## src/rtl/vc_arbiter_pkg.sv

```systemverilog
// Shared types and defaults for the VC arbiter: FSM state encoding, widths, index helper.
// Only the 4-VC configuration is supported, which fixes the VC index width at 2.
package vc_arbiter_pkg;

  localparam int DATA_WIDTH_DEF = 10;
  localparam int NUM_VC_DEF     = 4;
  localparam int VC_IDX_W       = 2;

  typedef logic [VC_IDX_W-1:0] vc_idx_t;

  typedef enum logic [1:0] {
    ST_IDLE   = 2'd0,
    ST_ACTIVE = 2'd1,
    ST_PAUSE  = 2'd2
  } arb_state_t;

  function automatic vc_idx_t onehot_to_idx(input logic [NUM_VC_DEF-1:0] oh);
    vc_idx_t idx;
    idx = '0;
    for (int i = 0; i < NUM_VC_DEF; i++) begin
      if (oh[i]) idx = vc_idx_t'(i);
    end
    return idx;
  endfunction

endpackage

```

## src/rtl/rr_select.sv

```systemverilog
// Round-robin pick: first set request bit searching upward from last_gnt+1 (wrapping).
// Purely combinational; no state, no backpressure of its own.
module rr_select
  import vc_arbiter_pkg::*;
#(
  parameter int NUM_VC = NUM_VC_DEF
) (
  input  logic [NUM_VC-1:0] req,
  input  vc_idx_t           last_gnt,
  output logic [NUM_VC-1:0] gnt,
  output logic              vld
);

  vc_idx_t idx;

  // Offset NUM_VC wraps back onto last_gnt itself, so it is considered last.
  always_comb begin
    gnt = '0;
    vld = 1'b0;
    idx = '0;
    for (int k = 1; k <= NUM_VC; k++) begin
      idx = last_gnt + vc_idx_t'(k);
      if (!vld && req[idx]) begin
        gnt[idx] = 1'b1;
        vld      = 1'b1;
      end
    end
  end

endmodule

```

## src/rtl/vc_arbiter.sv

```systemverilog
// Drains NUM_VC source FIFOs into one destination FIFO, one word per cycle, round-robin per word.
// Latency 1 cycle pop->push; dst_almost_full stops pops combinationally, in-flight word still lands.
module vc_arbiter
  import vc_arbiter_pkg::*;
#(
  parameter int DATA_WIDTH = DATA_WIDTH_DEF,
  parameter int NUM_VC     = NUM_VC_DEF
) (
  input  logic                         clk,
  input  logic                         reset,
  input  logic [NUM_VC-1:0]            src_empty,
  input  logic [NUM_VC*DATA_WIDTH-1:0] src_data,
  input  logic                         dst_almost_full,
  output logic [NUM_VC-1:0]            src_pop,
  output logic                         dst_push,
  output logic [DATA_WIDTH-1:0]        dst_data,
  output logic [VC_IDX_W-1:0]          grant_vc,
  output logic                         idle
);

  arb_state_t          state_q, state_d;
  vc_idx_t             last_q;
  vc_idx_t             gnt_q;
  logic                push_q;
  logic [NUM_VC-1:0]   req;
  logic [NUM_VC-1:0]   rr_gnt;
  logic                rr_vld;
  logic                any_req;
  logic                pop_en;
  vc_idx_t             pop_idx;

  assign req     = ~src_empty;
  assign any_req = |req;

  rr_select #(
    .NUM_VC (NUM_VC)
  ) u_rr_select (
    .req      (req),
    .last_gnt (last_q),
    .gnt      (rr_gnt),
    .vld      (rr_vld)
  );

  always_comb begin
    state_d = state_q;
    pop_en  = 1'b0;
    case (state_q)
      ST_IDLE: begin
        if (any_req && !dst_almost_full) state_d = ST_ACTIVE;
      end
      ST_ACTIVE: begin
        if (dst_almost_full) begin
          state_d = ST_PAUSE;
        end else if (!any_req) begin
          state_d = ST_IDLE;
        end else begin
          pop_en = rr_vld;
        end
      end
      ST_PAUSE: begin
        if (!dst_almost_full) state_d = any_req ? ST_ACTIVE : ST_IDLE;
      end
      default: state_d = ST_IDLE;
    endcase
  end

  assign src_pop = pop_en ? rr_gnt : '0;
  assign pop_idx = onehot_to_idx(rr_gnt);

  // Pointer starts at the top VC so that VC0 is the first winner after reset.
  always_ff @(posedge clk or negedge reset) begin
    if (!reset) begin
      state_q <= ST_IDLE;
      last_q  <= vc_idx_t'(NUM_VC - 1);
      gnt_q   <= '0;
      push_q  <= 1'b0;
    end else begin
      state_q <= state_d;
      push_q  <= pop_en;
      if (pop_en) begin
        last_q <= pop_idx;
        gnt_q  <= pop_idx;
      end
    end
  end

  // Source read data arrives the cycle after the pop, so mux it by the registered grant.
  always_comb begin
    dst_data = '0;
    if (push_q) begin
      for (int i = 0; i < NUM_VC; i++) begin
        if (gnt_q == vc_idx_t'(i)) dst_data = src_data[i*DATA_WIDTH +: DATA_WIDTH];
      end
    end
  end

  assign dst_push = push_q;
  assign grant_vc = gnt_q;
  assign idle     = (state_q == ST_IDLE) && !push_q;

endmodule

```

## config.mk

```make
export PLATFORM = asap7
export DESIGN_NAME = vc_arbiter
export DESIGN_NICKNAME = d
export VERILOG_FILES = /design/src/rtl/vc_arbiter_pkg.sv /design/src/rtl/rr_select.sv /design/src/rtl/vc_arbiter.sv
export SDC_FILE = /design/constraint.sdc
export NUM_CORES = 1
export LEC_CHECK = 0
export BUFFER_PORTS_ARGS = -buffer_cell BUFx4_ASAP7_75t_R
export CORE_UTILIZATION = 45
export CORNER = BC
export CTS_BUF_LIST = BUFx8_ASAP7_75t_R
export DETAILED_ROUTE_END_ITERATION = 8
export PLACE_DENSITY = 0.89
export SYNTH_ARGS = -nofsm -noshare
export SYNTH_HDL_FRONTEND = slang
export SYNTH_SLANG_ARGS = --single-unit
export TNS_END_PERCENT = 50
```

## constraint.sdc

```tcl
# times in ps, capacitances in fF
create_clock -name clk -period 225 [get_ports clk]
set_clock_uncertainty 5 [all_clocks]
set_input_delay 33.75 -clock clk [delete_from_list [all_inputs] [get_ports clk]]
set_output_delay 33.75 -clock clk [all_outputs]
set_load 0.5 [all_outputs]
```

## asap7_excerpts/config.mk

```make
# Some lines of asap7/config.mk
# A value set with ?= is a default, which the design's own settings replace.
export DONT_USE_CELLS          = *x1p*_ASAP7* *xp*_ASAP7*
export DONT_USE_CELLS          += SDF* ICG*
export IO_PLACER_H             ?= M4
export IO_PLACER_V             ?= M5
export MIN_ROUTING_LAYER       ?= M2
export MIN_CLK_ROUTING_LAYER   ?= M4
export MAX_ROUTING_LAYER       ?= M7
```

## asap7_excerpts/tech.lef

```lef
# Some lines of asap7/lef/asap7_tech_1x_201209.lef
LAYER M2
  TYPE ROUTING ;
  DIRECTION HORIZONTAL ;
  WIDTH 0.018 ;
  PITCH 0.045 0.036 ;
END M2
LAYER M3
  TYPE ROUTING ;
  DIRECTION VERTICAL ;
  PITCH 0.036 ;
  WIDTH 0.018 ;
END M3
LAYER M4
  TYPE ROUTING ;
  DIRECTION HORIZONTAL ;
  PITCH 0.048 ;
  WIDTH 0.024 ;
END M4
LAYER M5
  TYPE ROUTING ;
  DIRECTION VERTICAL ;
  PITCH 0.048 ;
  WIDTH 0.024 ;
END M5
LAYER M6
  TYPE ROUTING ;
  DIRECTION HORIZONTAL ;
  PITCH 0.064 ;
  WIDTH 0.032 ;
END M6
LAYER M7
  TYPE ROUTING ;
  DIRECTION VERTICAL ;
  PITCH 0.064 ;
  WIDTH 0.032 ;
  TYPE ROUTING ;
  DIRECTION VERTICAL ;
END M7
# Some lines of asap7/lef/asap7sc7p5t_28_R_1x_220121a.lef
SITE asap7sc7p5t
  CLASS CORE ;
  SIZE 0.054 BY 0.270 ;
END asap7sc7p5t
```

## asap7_excerpts/setRC.tcl

```tcl
# Some lines of asap7/setRC.tcl
# kohm/um and fF/um, for estimates until the routed wires are extracted.
set_layer_rc -layer M2 -resistance 4.62311E-02 -capacitance 1.84542E-01
set_layer_rc -layer M3 -resistance 3.63251E-02 -capacitance 1.53955E-01
set_layer_rc -layer M4 -resistance 2.03083E-02 -capacitance 1.89434E-01
set_layer_rc -layer M5 -resistance 1.93005E-02 -capacitance 1.71593E-01
set_layer_rc -layer M6 -resistance 1.18619E-02 -capacitance 1.76146E-01
set_layer_rc -layer M7 -resistance 1.25311E-02 -capacitance 1.47030E-01
set_wire_rc -signal -resistance 3.23151E-02 -capacitance 1.73323E-01
set_wire_rc -clock -resistance 5.13971E-02 -capacitance 1.44549E-01
```

## asap7_excerpts/cells.lib

```liberty
/* Parts of the Liberty data used for synthesis and timing (excerpt, values as in the source).
   Cells: for some kinds of gate, the type with the most total area after synthesis (run 1). Some
   cells of the worst setup path after synthesis (run 1) are included. Some of that path's arcs have
   their delay table, with only the index points near the path's slews and loads. All files have the
   units and conditions of the first. Everything else is left out. */
/* asap7/lib/NLDM/asap7sc7p5t_AO_RVT_FF_nldm_211120.lib.gz */
library (asap7sc7p5t_AO_RVT_FF_nldm_211120) {
  delay_model : table_lookup;
  capacitive_load_unit (1,ff);
  leakage_power_unit : "1pW";
  time_unit : "1ps";
  voltage_unit : "1V";
  input_threshold_pct_fall : 50;
  input_threshold_pct_rise : 50;
  nom_temperature : 0;
  nom_voltage : 0.77;
  output_threshold_pct_fall : 50;
  output_threshold_pct_rise : 50;
  slew_lower_threshold_pct_fall : 10;
  slew_lower_threshold_pct_rise : 10;
  slew_upper_threshold_pct_fall : 90;
  slew_upper_threshold_pct_rise : 90;
  operating_conditions (PVT_0P77V_0C) {
    process : 1;
    temperature : 0;
    voltage : 0.77;
  }
  cell (AO21x1_ASAP7_75t_R) {
    area : 0.08748;
    leakage_power () {
      value : 82.0151;
    }
    pin (Y) {
      direction : output;
      function : "(A1 * A2) + (B)";
      max_capacitance : 46.08;
    }
    pin (A1) {
      direction : input;
      capacitance : 0.620008;
    }
    pin (A2) {
      direction : input;
      capacitance : 0.634173;
    }
    pin (B) {
      direction : input;
      capacitance : 0.634463;
    }
  }
}
/* asap7/lib/NLDM/asap7sc7p5t_INVBUF_RVT_FF_nldm_220122.lib.gz */
library (asap7sc7p5t_INVBUF_RVT_FF_nldm_211120) {
  lu_table_template (delay_template_7x7_x1) {
    variable_1 : input_net_transition;
    variable_2 : total_output_net_capacitance;
  }
  cell (BUFx3_ASAP7_75t_R) {
    area : 0.08748;
    pin (Y) {
      direction : output;
      function : "A";
      max_capacitance : 92.16;
      timing () {
        related_pin : "A";
        timing_sense : positive_unate;
        timing_type : combinational;
        cell_fall (delay_template_7x7_x1) {
          index_1 ("5, 10");
          index_2 ("1.44, 2.88, 5.76");
          values ( \
            "12.1753, 13.7857, 16.5021", \
            "13.7892, 15.4008, 18.1104" \
          );
        }
      }
    }
    pin (A) {
      direction : input;
      capacitance : 0.693513;
    }
  }
  cell (INVx1_ASAP7_75t_R) {
    area : 0.04374;
    pin (Y) {
      direction : output;
      function : "!A";
      max_capacitance : 46.08;
      timing () {
        related_pin : "A";
        timing_sense : negative_unate;
        timing_type : combinational;
        cell_fall (delay_template_7x7_x1) {
          index_1 ("20, 40, 80");
          index_2 ("1.44, 2.88");
          values ( \
            "10.1602, 14.3589", \
            "13.0167, 18.6943", \
            "16.525, 24.021" \
          );
        }
      }
    }
    pin (A) {
      direction : input;
      capacitance : 0.683716;
    }
  }
}
/* asap7/lib/NLDM/asap7sc7p5t_OA_RVT_FF_nldm_211120.lib.gz */
library (asap7sc7p5t_OA_RVT_FF_nldm_211120) {
  lu_table_template (delay_template_7x7_x1) {
    variable_1 : input_net_transition;
    variable_2 : total_output_net_capacitance;
  }
  cell (OA21x2_ASAP7_75t_R) {
    area : 0.10206;
    pin (Y) {
      direction : output;
      function : "(A1 * B) + (A2 * B)";
      max_capacitance : 92.16;
      timing () {
        related_pin : "A1";
        timing_sense : positive_unate;
        timing_type : combinational;
        cell_fall (delay_template_7x7_x1) {
          index_1 ("20, 40");
          index_2 ("1.44, 2.88");
          values ( \
            "20.2547, 22.7275", \
            "23.7309, 26.284" \
          );
        }
      }
    }
    pin (A1) {
      direction : input;
      capacitance : 0.618357;
    }
    pin (A2) {
      direction : input;
      capacitance : 0.64849;
    }
    pin (B) {
      direction : input;
      capacitance : 0.636321;
    }
  }
}
/* asap7/lib/NLDM/asap7sc7p5t_SIMPLE_RVT_FF_nldm_211120.lib.gz */
library (asap7sc7p5t_SIMPLE_RVT_FF_nldm_250407) {
  lu_table_template (delay_template_7x7) {
    variable_1 : input_net_transition;
    variable_2 : total_output_net_capacitance;
  }
  cell (AND2x2_ASAP7_75t_R) {
    area : 0.08748;
    cell_leakage_power : 91.3895;
    leakage_power () {
      value : 91.3895;
    }
    pin (Y) {
      direction : output;
      function : "(A * B)";
      max_capacitance : 92.16;
      timing () {
        related_pin : "B";
        timing_sense : positive_unate;
        timing_type : combinational;
        cell_fall (delay_template_7x7) {
          index_1 ("10, 20");
          index_2 ("1.44, 2.88, 5.76");
          values ( \
            "15.5715, 17.8149, 21.6388", \
            "18.7696, 20.9977, 24.8384" \
          );
        }
      }
    }
    pin (A) {
      direction : input;
      capacitance : 0.565527;
    }
    pin (B) {
      direction : input;
      capacitance : 0.577011;
    }
  }
}
/* asap7/lib/NLDM/asap7sc7p5t_SEQ_RVT_FF_nldm_220123.lib */
library (asap7sc7p5t_SEQ_RVT_FF_nldm_220123) {
  lu_table_template (delay_template_7x7) {
    variable_1 : input_net_transition;
    variable_2 : total_output_net_capacitance;
  }
  cell (DFFASRHQNx1_ASAP7_75t_R) {
    area : 0.37908;
    leakage_power () {
      value : 190.671;
    }
    pin (QN) {
      direction : output;
      function : "IQN";
      max_capacitance : 46.08;
      timing () {
        related_pin : "CLK";
        timing_sense : non_unate;
        timing_type : rising_edge;
        cell_rise (delay_template_7x7) {
          index_1 ("5, 10, 20");
          index_2 ("2.88, 5.76");
          values ( \
            "46.3054, 55.9834", \
            "47.8334, 57.5094", \
            "50.5411, 60.2201" \
          );
        }
      }
    }
    pin (CLK) {
      direction : input;
      capacitance : 0.503152;
    }
    pin (D) {
      direction : input;
      capacitance : 0.623429;
    }
    pin (RESETN) {
      direction : input;
      capacitance : 0.802909;
    }
    pin (SETN) {
      direction : input;
      capacitance : 1.16446;
    }
    ff (IQN,IQNN) {
      clear : "!SETN";
      clocked_on : "CLK";
      next_state : "!D";
      preset : "!RESETN";
    }
  }
}
```

After elaboration in Yosys (flattened, before gate mapping)

Cells that the tools add are included.

Register bits after elaboration: 7
Output and inout port bits: 18
Word-level logic and storage cells: 87

$add $sub $neg: 3
$lt $le $gt $ge: 8
Eq/ne operators: 8
Multiplexer cells: 42
Bitwise gates (word level): 4
Reduce and logical (&&, ||, !) cells: 18

Operator list:

| kind                | count |
|---|---|
| $mux 10             | 5 |
| $mux 4              | 5 |
| $mux 1              | 17 |
| $lt 2x3->1 const B  | 4 |
| $mux 2              | 6 |
| $or 4x4->4          | 3 |
| $logic_and 1x1->1   | 9 |
| $bmux 1 s2          | 4 |
| $demux 1 s2         | 4 |
| $ge 2x1->1 const B  | 4 |
| $eq 2x2->1 const B  | 3 |
| $pmux 2 s3          | 1 |
| $logic_not 1->1     | 5 |
| $add 2x2->2 const B | 2 |
| $eq 2x1->1 const B  | 2 |
| $logic_not 2->1     | 2 |
| $ne 2x2->1 const B  | 2 |
| $not 4->4           | 1 |
| $reduce_or 4->1     | 1 |
| $ne 3x3->1 const B  | 1 |
| $reduce_and 3->1    | 1 |
| $add 2x1->2 const B | 1 |

Longest topological paths before layout

Gate-level depths: netlist (run 1).

Depth in word-level cells: 17
Gate-level depth with buffers: 6

Cells and area by module

Synthesis (run 1) repeated with hierarchy kept, for this count alone.

Cells, all modules: 120
Area, all modules: 12.991 um^2

By module, submodules not included:

| module     | instances | cells each | area each (um^2) | sequential area each (um^2) |
|---|---|---|---|---|
| vc_arbiter | 1         | 97         | 10.745           | 2.654 |
| rr_select  | 1         | 23         | 2.245            | 0.000 |

Worst setup path after synthesis (run 1)

No wires, ideal clock.

Path type: register -> output
From: register last_q[0]
To: output port src_pop[3]
Arrival: 138.1 ps
Data required time: 186.2 ps
Setup slack: 48.2 ps
Cell stages (with the launch flop): 6
Path through: DFFASRHQNx1 INVx1 OA21x2 OA211x2 BUFx3 AND2x2

Cells in the longest elaborated chain, start to end: 17
Elaborated cells between the ends (all ways): 52
Classes of those cells: 3 x add/sub; 8 x order compare; 28 x mux; 3 x bitwise; 10 x reduce/logical

RTL lines:

| item                         | RTL line         | RTL |
|---|---|---|
| from (decl)                  | vc_arbiter.sv:22 | `vc_idx_t last_q;` |
| from (signal assigned)       | vc_arbiter.sv:74 | `last_q <= vc_idx_t'(NUM_VC - 1);` |
| from (signal assigned)       | vc_arbiter.sv:81 | `last_q <= pop_idx;` |
| $add 2x1->2                  | rr_select.sv:22  | `idx = last_gnt + vc_idx_t'(k);` |
| $bmux 1 s2                   | rr_select.sv:23  | `if (!vld && req[idx]) begin` |
| $mux 1 (implied by the code) | rr_select.sv:23  |  |
| $mux 1                       | rr_select.sv:23  |  |
| $logic_not 1->1              | rr_select.sv:23  |  |
| $logic_and 1x1->1            | rr_select.sv:23  |  |
| $mux 1                       | rr_select.sv:23  |  |
| $logic_not 1->1              | rr_select.sv:23  |  |
| $logic_and 1x1->1            | rr_select.sv:23  |  |
| $mux 1                       | rr_select.sv:23  |  |
| $logic_not 1->1              | rr_select.sv:23  |  |
| $logic_and 1x1->1            | rr_select.sv:23  |  |
| $mux 1                       | rr_select.sv:23  |  |
| $mux 1                       | vc_arbiter.sv:54 | `end else if (!any_req) begin` |
| $mux 1                       | vc_arbiter.sv:52 | `if (dst_almost_full) begin` |
| $mux 1                       | vc_arbiter.sv:47 | `case (state_q)` |
| $mux 4 (*)                   | vc_arbiter.sv:67 | `assign src_pop = pop_en ? rr_gnt : '0;` |
| to (decl)                    | vc_arbiter.sv:14 | `output logic [NUM_VC-1:0] src_pop,` |

Every way passes the cells marked *; elsewhere a longest branch is shown, timed or not. The select of a mux whose other input is x is not followed.

Final worst setup path (run 1)

From: register gnt_q[0], in the netlist grant_vc[0]
To: output port dst_data[4]

Cells in the longest elaborated chain, start to end: 6
Elaborated cells between the ends (all ways): 9
Classes of those cells: 3 x eq/ne; 5 x mux; 1 x reduce/logical

RTL lines:

| item                   | RTL line         | RTL |
|---|---|---|
| from (decl)            | vc_arbiter.sv:23 | `vc_idx_t gnt_q;` |
| from (signal assigned) | vc_arbiter.sv:82 | `gnt_q <= pop_idx;` |
| $logic_not 2->1        | vc_arbiter.sv:92 | `if (gnt_q == vc_idx_t'(i)) dst_data = src_data[i*DATA_WIDTH +: DATA_WIDTH];` |
| $mux 10 (3 in a row)   | vc_arbiter.sv:92 |  |
| $mux 10 (*)            | vc_arbiter.sv:92 |  |
| $mux 10 (*)            | vc_arbiter.sv:90 | `if (push_q) begin` |
| to (decl)              | vc_arbiter.sv:16 | `output logic [DATA_WIDTH-1:0] dst_data,` |

Every way passes the cells marked *; elsewhere a longest branch is shown, timed or not.

Cells and area after synthesis (run 1), for the excerpt's cell types

Instances and area:

| cell type        | count | area (um^2) |
|---|---|---|
| DFFASRHQNx1      | 7     | 2.654 |
| AND2x2           | 24    | 2.100 |
| AO21x1           | 23    | 2.012 |
| BUFx3            | 5     | 0.437 |
| OA21x2           | 4     | 0.408 |
| INVx1            | 8     | 0.350 |
| other types (18) | 50    | 5.511 |
| total            | 121   | 13.472 |

Cell delays on the worst setup path before layout (run 1)

No wires, ideal clock.

Path type: register -> output
Launch clock arrival: 0.0 ps

Arc by arc:

| cell type   | pins    | edge in and out | input slew (ps) | fanout | load capacitance (fF) | arc delay (ps) |
|---|---|---|---|---|---|---|
| DFFASRHQNx1 | CLK->QN | rise->rise      | 0.0             | 6      | 4.01                  | 48.6 |
| INVx1       | A->Y    | rise->fall      | 33.9            | 4      | 2.86                  | 17.3 |
| OA21x2      | A1->Y   | fall->fall      | 21.5            | 1      | 0.54                  | 19.0 |
| OA211x2     | A1->Y   | fall->fall      | 6.1             | 1      | 0.69                  | 21.1 |
| BUFx3       | A->Y    | fall->fall      | 9.4             | 5      | 5.21                  | 17.4 |
| AND2x2      | B->Y    | fall->fall      | 11.9            | 1      | 0.50                  | 14.7 |

Arrival: 138.1 ps
Data required time: 186.2 ps
Setup slack: 48.2 ps

==> qor.yml, run 1 <==
synth:
  ys_async_sr_fraction_pct: 100
  syn_inst: 121
  yosys.area.top_type: "DFFASRHQNx1"
  synth_cell_types: 24
  synth_compound_area_share_pct: 38.6
  synth_xor_area_share_pct: 1.19
  yosys_warnings: 1
  synth_comb_area_leader: "compound AO/OA/AOI/OAI gates"
  avgSynthCellArea_um2: 0.111
  synth_top_area_share_pct: 19.7
  synth_area_leaders: "DFFASRHQNx1 20%, AND2x2 16%, AO21x1 15%"
  synth_seq_cells: 7
  yosys.area_share.simple_pct: 29.5
  seq_area_frac_synth_pct: 19.7
  synth-main-ff-cell: "DFFASRHQNx1"
  synth_adder_area_share_pct: 0
  synth_most_common_cell: "AND2x2"
  netlist_top_cells_count: "24 x AND2x2, 23 x AO21x1, 13 x OA211x2, 9 x OR2x2, 8 x INVx1"
  synth_area_um2: 13.5
route:
  initialDrtViolationCount: 23
  drt-total-wl_um: 399
  first_pass_iters: 3
  viasPerCell: 6.01
  vias: 1425
  drc_errors: 0
  wire_per_inst_um: 1.68
  final_antenna_net_count: 0
die:
  die_h_um: 7.47
  core_area_um2: 27.7
  dieArea_um2: 55.8
  die_x_um: 7.47
  initial_utilization_pct: 48.6
  placementRows: 19
  num_io_pins: 65
global_route:
  grt_pass1_wl_um: 646
  track_usage_pct: 8.78
  grt_max_degree: 14
  overflow: 0
  grt_pass1_vias: 1408
power_and_ir_drop:
  p_leak_nw: 15.3
  ir_drop_mv: 12.9
  p_per_area_nw_per_um2: 23500
timing:
  finalSetupViolations: 2
  finalCriticalPeriod_ps: 229
  max_freq_ghz: 4.37
  fin_tns_setup_ps: -7.15
  drv_slew: 0
  tightestPinTransition_ps: 55.1
  rsz0062_at_grt: "yes"
  post-route-period-util_pct: 102
  slew_headroom_pct: 82.8
  setup_ws_ps: -3.79
  hold_viol: 0
cts:
  cts_sinks: 7
  clock_tree.root_cell: "BUFx8"
  clk_path_buf_depth: 2
  clock_latency_ps: 31
  cts.htree.levels: 1
  path_clk_slew_ps: 8
  numCtsBuffers: 3
  cts_tree: "built"
placed_design:
  place_area_um2: 21.0
  portBuffers: 64
  dp_hpwl_um: 320
  gp_congestion: 0.528
outcome:
  status: "finished, violations left"
  violations: "setup timing"
setup_path:
  endpoint_kind: "output port"
  slowest_stage: "DFFASRHQNx1"
  crit_arrival_ps: 190
  required_ps: 186
  worstPathMaxFanout: 9
  critPathBufInv: 2
  critical_path.top_delay_family: "flip-flops"
  crit_chain: "BUFx3 -> AND2x2 -> AO21x1 -> OR2x2 -> OA211x2 -> BUFx4"
  startpoint_type: "flip-flop"
  cpPeakStageDelay_ps: 46
  crit_type: "reg -> out"
finish:
  fin_area_um2: 22.7
  insertedDiodeCount: 0
  final_nets: 247
  drive_gt1_share_pct: 69.8
  area_growth_pct: 68.2
min_path:
  min_path_type: "in -> async"
flow_run:
  max-cap-violations: 0
path summary, 6_finish.rpt:
check	from	end	slack, ps	depth (start not counted)
worst min register to register	state_q[1]	state_q[0]	52	1
worst max-delay path	grant_vc[0]	dst_data[4]	-4	6
worst max register to register	state_q[1]	grant_vc[1]	55	5
max in group asynchronous	reset	last_q[1]	189	2
worst min-delay path	reset	grant_vc[0]	9	2
min in group clk	dst_almost_full	state_q[1]	18	2
cell families (layout without fill, tap and decap cells):
family / Yosys count / in the layout
DFF: 7 / 7
buffers and inverters: 20 / 92
xor gates and xnor gates: 1 / 1
AOI/OAI and AO/OA: 47 / 47
and+or+nand+nor: 45 / 45
other: 1 / 7
area by class of cell:
type,count,area (um^2)
Multi-Input combinational cell,93,9.58
Timing Repair Buffer,78,7.96
Fill cell,128,5.04
Sequential cell,7,2.65
Tap cell,38,1.11
Clock buffer,3,0.525
Inverter,10,0.481
Tie cell,7,0.306
Clock inverter,1,0.0437
cells in the final DEF (no fill, tap or decap):
| cell type | n |
|---|---|
| AND2x2 | 20 |
| AND2x4 | 4 |
| AND3x1 | 1 |
| AND4x2 | 1 |
| AO21x1 | 23 |
| AO221x1 | 1 |
| AO22x1 | 1 |
| BUFx2 | 1 |
| BUFx3 | 12 |
| BUFx4 | 57 |
| BUFx4f | 5 |
| BUFx6f | 3 |
| BUFx8 | 3 |
| DFFASRHQNx1 | 7 |
| INVx1 | 9 |
| INVx2 | 1 |
| INVx3 | 1 |
| NAND2x1 | 5 |
| NOR2x1 | 2 |
| OA211x2 | 13 |
| OA21x2 | 4 |
| OA31x2 | 4 |
| OAI21x1 | 1 |
| OR2x2 | 9 |
| OR3x1 | 2 |
| OR4x1 | 1 |
| TIEHIx1 | 7 |
| XOR2x2 | 1 |
flip-flops by register name, summed over array words and instances (netlist names):
| name | count |
|---|---|
| dst_push | 1 |
| grant_vc | 2 |
| last_q | 2 |
| state_q | 2 |
power breakdown:
group,switching [mW],internal [mW]
Clock,0.0192,0.0610
Combinational,0.141,0.235
Sequential,0.0157,0.0609
Total,0.176,0.357
routing by layer:
metal | wire length, um | GRT usage (%) | share of wire (%)
M3 | 186 | 18.0 | 47
M7 | 0 | 0 | 0
M5 | 16 | 1.92 | 4.0
M2 | 145 | 19.6 | 36
M6 | 0 | 0 | 0
M4 | 50 | 2.97 | 13
timing repair:
action | 4_1_cts | 5_1_grt
setup buffers | 7 | 0
hold buffers | 1 | 0
endpoints found under the hold margin | 6 | 0
gates resized for setup | 9 | 4
gates cloned | 0 | 0
setup endpoints to repair | 10 | 9
pin swaps | 5 | 0
per-stage QoR:
step / instances / power [mW] / setup slack [ps] / utilization [%] / hold WS [ps]
floorplan: 127 / 0.337 / 48.2 / - / 2.96
global placement: 225 / 0.402 / 29.5 / 75.6 / 32.5
detailed placement: 225 / 0.408 / 26.4 / 75.6 / 32.9
CTS: 237 / 0.530 / -3.39 / 81.5 / 8.46
global route: 237 / 0.550 / -7.64 / 81.8 / 8.66
finish: 237 / 0.533 / -3.79 / 81.8 / 8.73
Power figures use the tool's default switching activity.
==> run 2: changes to the inputs <==
==> constraint.sdc (replaced) <==
# times in ps, capacitances in fF
create_clock -name clk -period 271 [get_ports clk]
set_clock_uncertainty 5 [all_clocks]
set_input_delay 40.65 -clock clk [delete_from_list [all_inputs] [get_ports clk]]
set_output_delay 40.65 -clock clk [all_outputs]
set_load 0.5 [all_outputs]
==> run 2 against run 1 <==
Effect of this change: the flow now finishes without violations; sequential share of layout area up 0.82 points; clock-buffer cell count unchanged; non-clock buffer count down 12; register-to-register slack better by 43 ps; die area unchanged; sequential power down 4.2%.
==> qor.yml, run 2 (same netlist as run 1, synthesis figures left out) <==
setup_path:
  endpoint_kind: "output port"
  startpoint_type: "flip-flop"
  required_ps: 225  # +39 ps
  crit_type: "reg -> out"
  crit_arrival_ps: 206  # +16 ps
  worstPathMaxFanout: 21  # +12
cts:
  cts_tree: "built"
  cts_setup_buffers: 0  # -7
  clock_latency_ps: 31  # about the same
  clock_tree.root_cell: "BUFx8"
  cts.htree.levels: 1  # unchanged
  cts-resized-gates: 0  # -9
  cts_sinks: 7  # unchanged
  clk_path_buf_depth: 2  # unchanged
  cts_hold_buf: 0  # -1
  numCtsBuffers: 3  # unchanged
  path_clk_slew_ps: 8  # about the same
power_and_ir_drop:
  switching_share_pct: 34.1  # +1.1 points
  ir_drop_mv: 10.1  # -22%
  internal-power_mw: 0.260  # -27%
  p_leak_nw: 13.8  # -9.7%
  power.share.sequential_pct: 18.6  # +4.2 points
  power_frac_clock_pct: 17.1  # +2.0 points
  combinationalPowerShare_pct: 64.3  # -6.3 points
  total_power_mw: 0.395  # -26%
  p_per_area_nw_per_um2: 18600  # -21%
  p_sw_mw: 0.135  # -24%
die:
  core_area_um2: 27.7  # unchanged
  initial_utilization_pct: 48.6  # unchanged
  die_h_um: 7.47  # unchanged
  placementRows: 19  # unchanged
  dieArea_um2: 55.8  # unchanged
  num_io_pins: 65  # unchanged
  die_x_um: 7.47  # unchanged
route:
  final_antenna_net_count: 0  # unchanged
  wl_m4_um: 55  # +10%
  vias: 1375  # -3.5%
  drc_errors: 0  # unchanged
  wl_m3_um: 177  # -4.8%
  drt-m2-wl_um: 139  # -4.1%
  initialDrtViolationCount: 42  # +83%
  viasPerCell: 6.11  # +1.6%
  drt-total-wl_um: 397  # -0.50%
  first_pass_iters: 3  # unchanged
  wire_per_inst_um: 1.76  # +4.8%
finish:
  drive_gt1_share_pct: 67.9  # -1.9 points
  final_cell_count_no_fill: 225  # -5.1%
  multi_input_area_um2: 9.35  # -2.4%
  insertedDiodeCount: 0  # unchanged
  nFillCells: 153  # +20%
  regArea_um2: 2.65  # unchanged
  final_cell_mix: "64 x BUFx4, 24 x AND2x2, 23 x AO21x1"
  final_nets: 235  # -4.9%
  final_common_cell: "BUFx4"
  area_growth_pct: 57.1
timing:
  setup_ws_ps: 19.8  # +23.6 ps
  tightestPinTransition_ps: 96.2  # +41.1 ps
  post-route-period-util_pct: 92.7
  slew_headroom_pct: 69.9  # -13 points
  max_freq_ghz: 3.98
  hold_viol: 0  # unchanged
  finalSetupViolations: 0  # -2
  whs_ps: 3.30  # -5.43 ps
  rsz0062_at_grt: "no"
  finalCriticalPeriod_ps: 251
  drv_slew: 0  # unchanged
  fin_tns_setup_ps: 0  # +7.15 ps
global_route:
  grt_pass1_vias: 1324  # -6.0%
  overflow: 0  # unchanged
  track_usage_pct: 8.71  # -0.063 points
  grt_max_degree: 22  # +8
  grt_pass1_wl_um: 635  # -1.7%
placed_design:
  dp_hpwl_um: 322  # +0.63%
  gp_congestion: 0.540  # +2.3%
  portBuffers: 64  # unchanged
  dp_slack_ps: 54.6  # +28.2 ps
  dp_cells: 221  # -1.8%
flow_run:
  max-cap-violations: 0  # unchanged
outcome:
  status: "finished clean"
min_path:
  min_path_type: "in -> async"
-- run 2: worst max-delay path, cell delays in order, from the launching register on --
cell and delay (ps):
DFFASRHQNx1 42, INVx1 42, AO21x1 29, OR2x2 16, OA211x2 25, BUFx4 18
-- run 2: metal layers --
| layer | share of wire (%) | up-vias | GRT usage [%] |
|---|---|---|---|
| M7 | 0 | - | 0 |
| M6 | 0 | 0 | 0 |
| M5 | 6.0 | 0 | 3.47 |
| M4 | 14 | 24 | 3.33 |
| M3 | 45 | 107 | 16.5 |
| M2 | 35 | 704 | 19.4 |
| M1 | - | 540 | - |
-- run 2: path summary, 6_finish.rpt --
check / cells after the start / to / slack, ps / from
setup / recovery: 5 / dst_data[7] / 20 / grant_vc[0]
hold / removal: 1 / grant_vc[0] / 3 / reset
setup reg to reg: 5 / grant_vc[0] / 98 / state_q[1]
hold reg to reg: 1 / state_q[0] / 51 / state_q[1]
max in group asynchronous: 1 / last_q[0] / 241 / reset
min in group clk: 2 / state_q[1] / 25 / dst_almost_full
-- run 2: cell type report --
cell class	count	area share [%]
inverter	10	2.27
multi-input combinational	93	44.1
tap	38	5.23
timing repair buffer	66	31.7
clock buffer	3	2.48
clock inverter	1	0.207
sequential	7	12.5
tie	7	1.45
-- run 2: per-stage QoR --
stage               util (%)  cell area (um^2)
finish                  76.4              21.2
CTS                     76.4              21.2
global route            76.4              21.2
detailed placement      74.4              20.6
floorplan                  -              13.7
global placement        74.4              20.6
-- run 2: power groups by stage --
| stage | Sequential, mW | Combinational, mW | Clock (mW) |
|---|---|---|---|
| 2_1_floorplan | 0.0618 | 0.218 | 0 |
| 3_3_place_gp | 0.0730 | 0.249 | 0 |
| 3_5_place_dp | 0.0737 | 0.253 | 0 |
| 4_1_cts | 0.0733 | 0.254 | 0.0675 |
| 5_1_grt | 0.0744 | 0.265 | 0.0697 |
| 6_report | 0.0734 | 0.254 | 0.0673 |
